## src/rtl/hack_bus_pkg.sv

```systemverilog
// Shared definitions for the Hack I/O write path: target select codes,
// the buffered {sel, data} entry type and the statistics counter width.
package hack_bus_pkg;

  localparam int HACK_WIDTH = 16;

  localparam logic [1:0] SEL_A = 2'd0;
  localparam logic [1:0] SEL_B = 2'd1;
  localparam logic [1:0] SEL_C = 2'd2;
  localparam logic [1:0] SEL_D = 2'd3;

  localparam int STATS_CNT_W = 8;

  typedef struct packed {
    logic [1:0]            sel;
    logic [HACK_WIDTH-1:0] data;
  } io_entry_t;

  // One-hot decode of a target select code (bit k set for target k).
  function automatic logic [3:0] sel_onehot(input logic [1:0] sel);
    logic [3:0] hot;
    case (sel)
      SEL_A:   hot = 4'b0001;
      SEL_B:   hot = 4'b0010;
      SEL_C:   hot = 4'b0100;
      SEL_D:   hot = 4'b1000;
      default: hot = 4'b0000;
    endcase
    return hot;
  endfunction

endpackage

```

## src/rtl/dmux4way_stream_if.sv

```systemverilog
// Upstream valid/ready word port plus the four downstream target channels.
// master = the side driving words in and readys; slave = the demultiplexer.
interface dmux4way_stream_if #(parameter int WIDTH = 16);
  logic             in_valid;
  logic             in_ready;
  logic [1:0]       in_sel;
  logic [WIDTH-1:0] in_data;
  logic [WIDTH-1:0] out_data;
  logic             a_valid, b_valid, c_valid, d_valid;
  logic             a_ready, b_ready, c_ready, d_ready;

  modport master (
    output in_valid, in_sel, in_data, a_ready, b_ready, c_ready, d_ready,
    input  in_ready, out_data, a_valid, b_valid, c_valid, d_valid
  );

  modport slave (
    input  in_valid, in_sel, in_data, a_ready, b_ready, c_ready, d_ready,
    output in_ready, out_data, a_valid, b_valid, c_valid, d_valid
  );
endinterface

```

## src/rtl/dmux4way_stream_fifo2_skid.sv

```systemverilog
// fifo2_skid: generic 2-entry valid/ready FIFO. in_ready depends only on
// the registered occupancy, so there is no ready path from the output side
// back to the input side. out_data reads 0 while empty.
module fifo2_skid #(parameter int W = 18) (
  input  logic         clk,
  input  logic         reset,
  input  logic         in_valid,
  output logic         in_ready,
  input  logic [W-1:0] in_data,
  output logic         out_valid,
  input  logic         out_ready,
  output logic [W-1:0] out_data
);

  logic [W-1:0] mem [2];
  logic         rd_ptr;
  logic         wr_ptr;
  logic [1:0]   count;
  logic         push;
  logic         pop;

  // Handshake decode and head read from registered state.
  always_comb begin
    in_ready  = (count != 2'd2);
    out_valid = (count != 2'd0);
    push      = in_valid && in_ready;
    pop       = out_valid && out_ready;
    if (out_valid) begin
      out_data = mem[rd_ptr];
    end else begin
      out_data = '0;
    end
  end

  // Storage, pointers and occupancy; a push and a pop together leave count unchanged.
  always_ff @(posedge clk or posedge reset) begin
    if (reset) begin
      mem[0] <= '0;
      mem[1] <= '0;
      rd_ptr <= 1'b0;
      wr_ptr <= 1'b0;
      count  <= 2'd0;
    end else begin
      if (push) begin
        mem[wr_ptr] <= in_data;
        wr_ptr      <= ~wr_ptr;
      end
      if (pop) begin
        rd_ptr <= ~rd_ptr;
      end
      case ({push, pop})
        2'b10:   count <= count + 2'd1;
        2'b01:   count <= count - 2'd1;
        default: count <= count;
      endcase
    end
  end

endmodule

```

## src/rtl/dmux4way_stream.sv

```systemverilog
// dmux4way_stream: registered, flow-controlled 4-way demultiplexer.
// Words {sel, data} are buffered in a 2-entry FIFO; the head entry is
// presented on out_data and its valid is steered to target a/b/c/d.
// Only the selected target's ready can pop the head (head-of-line blocking).
// Optional feature macro: DMUX4WAY_STREAM_STATS_EN adds xfer_cnt, four
// wrapping 8-bit per-target pop counters ([7:0]=a ... [31:24]=d).
module dmux4way_stream
  import hack_bus_pkg::*;
#(
  parameter int WIDTH = 16
) (
  input  logic clk,
  input  logic reset,
  dmux4way_stream_if.slave bus
`ifdef DMUX4WAY_STREAM_STATS_EN
  ,
  output logic [4*STATS_CNT_W-1:0] xfer_cnt
`endif
);

  logic [WIDTH+1:0] in_word;
  logic [WIDTH+1:0] head_word;
  logic             head_valid;
  logic             head_ready;
  logic [1:0]       head_sel;
  logic [3:0]       head_hot;
  logic [3:0]       hit;
  logic [3:0]       tgt_ready;

  assign in_word = {bus.in_sel, bus.in_data};

  fifo2_skid #(.W(WIDTH + 2)) u_fifo (
    .clk       (clk),
    .reset     (reset),
    .in_valid  (bus.in_valid),
    .in_ready  (bus.in_ready),
    .in_data   (in_word),
    .out_valid (head_valid),
    .out_ready (head_ready),
    .out_data  (head_word)
  );

  // Valid decode for the head entry and ready mux from its selected target.
  always_comb begin
    head_sel  = head_word[WIDTH+1:WIDTH];
    head_hot  = sel_onehot(head_sel);
    tgt_ready = {bus.d_ready, bus.c_ready, bus.b_ready, bus.a_ready};
    if (head_valid) begin
      hit = head_hot;
    end else begin
      hit = 4'b0000;
    end
    head_ready = |(head_hot & tgt_ready);
  end

  assign bus.a_valid  = hit[0];
  assign bus.b_valid  = hit[1];
  assign bus.c_valid  = hit[2];
  assign bus.d_valid  = hit[3];
  assign bus.out_data = head_word[WIDTH-1:0];

`ifdef DMUX4WAY_STREAM_STATS_EN
  logic [STATS_CNT_W-1:0] cnt [4];

  // Count completed pops per target; counters wrap naturally.
  always_ff @(posedge clk or posedge reset) begin
    if (reset) begin
      cnt[0] <= '0;
      cnt[1] <= '0;
      cnt[2] <= '0;
      cnt[3] <= '0;
    end else if (head_valid && head_ready) begin
      cnt[head_sel] <= cnt[head_sel] + STATS_CNT_W'(1);
    end else begin
      cnt[head_sel] <= cnt[head_sel];
    end
  end

  assign xfer_cnt = {cnt[3], cnt[2], cnt[1], cnt[0]};
`endif

endmodule

```

## src/flat_wrapper.sv

```systemverilog
// flat-port wrapper written by rule: the top's interface ports become plain ports
module dmux4way_stream_flat import hack_bus_pkg::*;
#(
  parameter int WIDTH = 16
)
  (clk, reset, bus_in_valid, bus_in_sel, bus_in_data, bus_a_ready, bus_b_ready, bus_c_ready, bus_d_ready, bus_in_ready, bus_out_data, bus_a_valid, bus_b_valid, bus_c_valid, bus_d_valid);
  dmux4way_stream_if #(.WIDTH(WIDTH)) bus_i ();
  input  logic clk;
  input  logic reset;
  input wire logic [$bits(bus_i.in_valid)-1:0] bus_in_valid;
  input wire logic [$bits(bus_i.in_sel)-1:0] bus_in_sel;
  input wire logic [$bits(bus_i.in_data)-1:0] bus_in_data;
  input wire logic [$bits(bus_i.a_ready)-1:0] bus_a_ready;
  input wire logic [$bits(bus_i.b_ready)-1:0] bus_b_ready;
  input wire logic [$bits(bus_i.c_ready)-1:0] bus_c_ready;
  input wire logic [$bits(bus_i.d_ready)-1:0] bus_d_ready;
  output wire logic [$bits(bus_i.in_ready)-1:0] bus_in_ready;
  output wire logic [$bits(bus_i.out_data)-1:0] bus_out_data;
  output wire logic [$bits(bus_i.a_valid)-1:0] bus_a_valid;
  output wire logic [$bits(bus_i.b_valid)-1:0] bus_b_valid;
  output wire logic [$bits(bus_i.c_valid)-1:0] bus_c_valid;
  output wire logic [$bits(bus_i.d_valid)-1:0] bus_d_valid;
  assign bus_i.in_valid = bus_in_valid;
  assign bus_i.in_sel = bus_in_sel;
  assign bus_i.in_data = bus_in_data;
  assign bus_i.a_ready = bus_a_ready;
  assign bus_i.b_ready = bus_b_ready;
  assign bus_i.c_ready = bus_c_ready;
  assign bus_i.d_ready = bus_d_ready;
  assign bus_in_ready = bus_i.in_ready;
  assign bus_out_data = bus_i.out_data;
  assign bus_a_valid = bus_i.a_valid;
  assign bus_b_valid = bus_i.b_valid;
  assign bus_c_valid = bus_i.c_valid;
  assign bus_d_valid = bus_i.d_valid;
  dmux4way_stream #(.WIDTH(WIDTH)) u_core (.clk(clk), .reset(reset), .bus(bus_i));
endmodule
```

## config.mk

```make
export PLATFORM = ihp-sg13g2
export DESIGN_NAME = dmux4way_stream_flat
export DESIGN_NICKNAME = d
export VERILOG_FILES = /design/src/rtl/hack_bus_pkg.sv /design/src/rtl/dmux4way_stream_if.sv /design/src/rtl/dmux4way_stream_fifo2_skid.sv /design/src/rtl/dmux4way_stream.sv /design/src/flat_wrapper.sv
export SDC_FILE = /design/constraint.sdc
export NUM_CORES = 1
export LEC_CHECK = 0
export BUFFER_PORTS_ARGS = -buffer_cell sg13g2_buf_4
export CAP_MARGIN = 20
export CORE_MARGIN = 20
export CORE_UTILIZATION = 45
export DETAILED_ROUTE_END_ITERATION = 10
export PLACE_DENSITY_LB_ADDON = 0.05
export SYNTH_ARGS = -nofsm -noshare
export SYNTH_HDL_FRONTEND = slang
export SYNTH_SLANG_ARGS = --single-unit
export TNS_END_PERCENT = 1
```

## constraint.sdc

```tcl
create_clock -name clk -period 2.2 [get_ports clk]
set_input_delay 0.44 -clock clk [delete_from_list [all_inputs] [get_ports clk]]
set_output_delay 0.44 -clock clk [all_outputs]
set_load 0.03 [all_outputs]
```

# After elaboration in Yosys (flattened, before gate mapping)
# Cells that the tools add are included.
# classes
n_addsub	2
n_lt_le_gt_ge	3
n_eq_ne	6
n_mux	10
bitwise	5
reduce_logical	7
# ops
cell	count
$mux W18	5
$bwmux W36	1
$demux W18 S1	1
$pmux W4 S4	1
$eq A2 B2 Y1 const B	3
$and A4 B4 Y4	1
$eq A2 B1 Y1 const B	2
$ge A2 B2 Y1 const B	2
$mux W4	1
$not A1 Y2	2
$pmux W2 S2	1
$reduce_bool A2 Y1	2
$reduce_or A4 Y1	1
$logic_and A1 B1 Y1	3
$add A2 B1 Y2 const B	1
$logic_not A2 Y1	1
$lt A2 B1 Y1 const B	1
$ne A2 B2 Y1 const B	1
$not A1 Y1	2
$sub A2 B1 Y2 const B	1
# word_totals
register_bits	40
in_bits	25
output_inout_bits	21
wordCells	38

# Longest topological paths before layout
# logic_depth
depth_word	12
mapped_depth	6
mapped_depth_nobuf	5

# Modules after synthesis
# A second synthesis with hierarchy kept.
# unflattened
cells_unflattened	168
hier_area_um2	3541.7
# modules_own_cells
mod	n_inst	cells_each	area_per_inst_um2	seq_area_each_um2
fifo2_skid	1	161	3445.5	1959.6
dmux4way_stream	1	7	96.2	0.0

# Least setup slack after synthesis
# OpenSTA, ideal clock, no wires.
# synth_timing
kind	reg2out
start	reg u_core.u_fifo.count[1]
end	out bus_out_data[10]
t_arrival_ps	762
required_ps	1760
setup_slack_ps	998
path_stages_with_launch	5
n_path_buf	2
cell_sequence	dfrbpq_1 > nor2_1 > buf_1 > buf_1 > a21oi_1
# synth_via
elab_chain_len	2
# synth_lines
item	line_no	source
start, declared	dmux4way_stream_fifo2_skid.sv:18	logic [1:0] count;
start signal, assigned	dmux4way_stream_fifo2_skid.sv:52	2'b10: count <= count + 2'd1;
start signal, assigned	dmux4way_stream_fifo2_skid.sv:53	2'b01: count <= count - 2'd1;
start signal, assigned	dmux4way_stream_fifo2_skid.sv:54	default: count <= count;
$reduce_bool A2 Y1	dmux4way_stream_fifo2_skid.sv:25	out_valid = (count != 2'd0);
$mux W18	dmux4way_stream_fifo2_skid.sv:28	if (out_valid) begin
end, declared	flat_wrapper.sv:18	output wire logic [$bits(bus_i.out_data)-1:0] bus_out_data;
# Every way passes these cells.

# Worst setup path after layout
# layout_timing
start	reg u_core.u_fifo.rd_ptr
end	out bus_out_data[4]
# layout_via
elab_chain_len	5
# layout_lines
item	line_no	source
start, declared	dmux4way_stream_fifo2_skid.sv:16	logic rd_ptr;
start signal, assigned	dmux4way_stream_fifo2_skid.sv:49	rd_ptr <= ~rd_ptr;
$not A1 Y2 (implied by the code)	dmux4way_stream_fifo2_skid.sv:29	out_data = mem[rd_ptr];
$mux W18 (implied by the code) (3 in a row)	dmux4way_stream_fifo2_skid.sv:29	
$mux W18	dmux4way_stream_fifo2_skid.sv:28	
# Every way passes these cells. The select of a mux whose other input is x is not followed.

==> results_dict.tcl <==
set metrics [dict create \
    max_cap_violations 0 \
    metal3_length_mm 2.61 \
    post-cts-setup-buffers 0 \
    cp_cell_sequence "buf_1 -> buf_1 -> nand2_1 -> a21oi_1 -> buf_4" \
    synthTopCellsByArea "dfrbpq_1 57%, mux2_1 20%, nand2b_1 5.5%" \
    syn_to_final_growth_pct 22.5 \
    yosys_most_used_dff "dfrbpq_1" \
    cp.arrival_ps 1180 \
    worst_pin_slew_ps 283 \
    clk_pin_slew_worst_paths_ps 40 \
    routedLengthmetal2_mm 3.64 \
    synth_seq_cells 40 \
    dr.pass1.iters 4 \
    finalSetupViolations 0 \
    hold_class "flip-flop to flip-flop" \
    fillers 371 \
    period_needed_ps 1620 \
    crit_path_end_kind "output port" \
    final.setup.worst_slack_ps 577 \
    synth.most_common_cell "dfrbpq_1" \
    grt_max_degree 9 \
    critical-path-max-stage-delay_ps 270 \
    root_buffer "buf_4" \
    hold_viol_final 0 \
    place_congestion 0.504 \
    synth_area_leader_cell "dfrbpq_1" \
    layout.nets 250 \
    drt_iter0_markers 31 \
    finClkSkew_ps 2.07 \
    initial_core_util_pct 47.5 \
    wl_per_cell_um 28.1 \
    numCtsBuffers 9 \
    floorplan.tapcells 0 \
    syn_avg_cell_area_um2 21.0 \
    final_antenna_net_count 0 \
    min_from "u_core.u_fifo.wr_ptr" \
    clock_latency_ps 220 \
    grt_pass1_vias 1479 \
    antenna_found_initial 0 \
    critical_path_buf_inv_count 3 \
    die_h_um 128 \
    yosysWarnings 1 \
    cts_resized 0 \
    holdBufCountCts 0 \
    syn_inst 164 \
    p_leak_uw 0.222 \
    worstSetupPathType "flip-flop to output port" \
    die_area_um2 16300 \
    core_area_um2 7260 \
    drive_above_1_share_pct 24.7 \
    powerDensity_nw_per_um2 773 \
    tns_ps 0 \
    route.metal4.wl_um 11 \
    slew_headroom_pct 88.7 \
    synth_nets 189 \
    hold_end "u_core.u_fifo.wr_ptr" \
    worstReg2RegStart "u_core.u_fifo.count[0]" \
    status "finished, final reports clean" \
    drc 0 \
    via_count 1280 \
    globalRouteOverflowTotal 0 \
    r2r-end "u_core.u_fifo.mem[33]" \
    ir_worst_vdd_v 0.00680 \
    clockBufferDepth 2 \
    max_freq_ghz 0.616 \
    slew_viol_final 0 \
    fp.dieW_um 128 \
    rsz0062_at_grt "no" \
    synth-seq-area-share_pct 56.8 \
    crit_fanout 8 \
    n_antenna_cell 0 \
    rr_worst_depth 5 \
    synth_cell_type_count 18 \
    vias_per_cell 5.74 \
    drt-total-wl_mm 6.26 \
    cpMaxStageDelayCell "dfrbpq_1" \
    drv_fanout 0 \
    start_kind "flip-flop" \
    syn_area_um2 3450 \
    synth_top_cell_area_share_pct 56.8 \
    path_delay_family "buffers and inverters" \
    cts_sinks 40 \
    io_pins 46 \
    path_depth 5 \
    cts_tree "built" \
    hold_depth 1 \
    place_hpwl_mm 4.96 \
    grt_pass1_wl_mm 9.70 \
    ys_top_cells_by_count "40 x dfrbpq_1, 38 x mux2_1, 21 x nand2b_1" \
    pre_cts_ws_ps 789 \
    ff2ff_setup_slack_ps 940 \
    row_count 22 \
    ctsHtreeMaxLevel 3 \
    worst_path_most_repeated_cell "buf_1" \
    grt_use_total_pct 5.48 \
    port-buffer-count 45 \
    crit_required_ps 1760 \
    min_period_over_period_pct 73.8 \
]
## layout by cell type (no fill, tap or decap), drive strengths merged
master  instances
a21oi          16
buf            69
dfrbpq         40
inv             2
mux2           38
mux4            1
nand2          20
nand2b         22
nand3           2
nor2            3
nor2b           4
nor3            1
o21ai           3
xnor2           2
## flip-flops by register name, indices dropped and copies added (netlist names)
name	cells
u_core.u_fifo.count	2
u_core.u_fifo.mem	36
u_core.u_fifo.rd_ptr	1
u_core.u_fifo.wr_ptr	1
## through the flow
| step | instances | hold slack [ps] | power [uW] | area, um^2 | util (%) |
|---|---|---|---|---|---|
| after floorplan | 164 | 271 | 2530 | 3450 | - |
| after global placement | 214 | 288 | 2960 | 4100 | 56.4 |
| after detailed placement | 214 | 294 | 2990 | 4100 | 56.4 |
| after CTS | 223 | 303 | 3300 | 4230 | 58.2 |
| after global routing | 223 | 314 | 3430 | 4230 | 58.2 |
| final | 223 | 301 | 3270 | 4230 | 58.2 |
## logic make-up after synthesis
logic type | Yosys count | synth area share, %
AND/OR/NAND/NOR | 52 | 12.6
flip-flops | 40 | 56.8
multiplexers | 39 | 21.1
AO/OA/AOI/OAI | 19 | 4.99
buffers and inverters | 12 | 3.68
XOR/XNOR | 2 | 0.841
## power by group
part | internal [uW] | switching [uW] | total [uW]
combinational | 700 | 642 | 1340
sequential | 1480 | 135 | 1620
clock | 150 | 156 | 306
total | 2330 | 934 | 3270
## worst register-to-register path, stage delays in order, from the launching register on
cell and delay [ps]:
dfrbpq_1 210, nand2b_1 140, nand2_1 110, nor2_1 180, buf_1 270, mux2_1 220
## worst max path at each step
stage / slack, ps / end / startpoint
global route: 480 / bus_out_data[4] / u_core.u_fifo.rd_ptr
floorplan: 860 / u_core.u_fifo.count[0] / reset
detailed placement: 790 / u_core.u_fifo.mem[25] / bus_in_valid
finish: 580 / bus_out_data[4] / u_core.u_fifo.rd_ptr
global placement: 810 / bus_out_data[4] / u_core.u_fifo.rd_ptr
CTS: 560 / bus_out_data[4] / u_core.u_fifo.rd_ptr
## final cells by class
class | count | area (um^2) | area share [%]
sequential | 40 | 1960 | 46.4
multi-input combinational | 112 | 1360 | 32.3
timing repair buffer | 60 | 762 | 18.0
clock buffer | 9 | 131 | 3.09
inverter | 2 | 10.9 | 0.258
## routing by layer
| layer | vias to the layer above | share of wire, % | GRT usage (%) |
|---|---|---|---|
| Metal4 | 0 | 0.18 | 0 |
| Metal5 | - | 0 | 0 |
| Metal1 | 708 | - | - |
| Metal2 | 566 | 58 | 14.0 |
| Metal3 | 6 | 42 | 8.60 |
No activity file was read; power rests on OpenSTA's default activity.
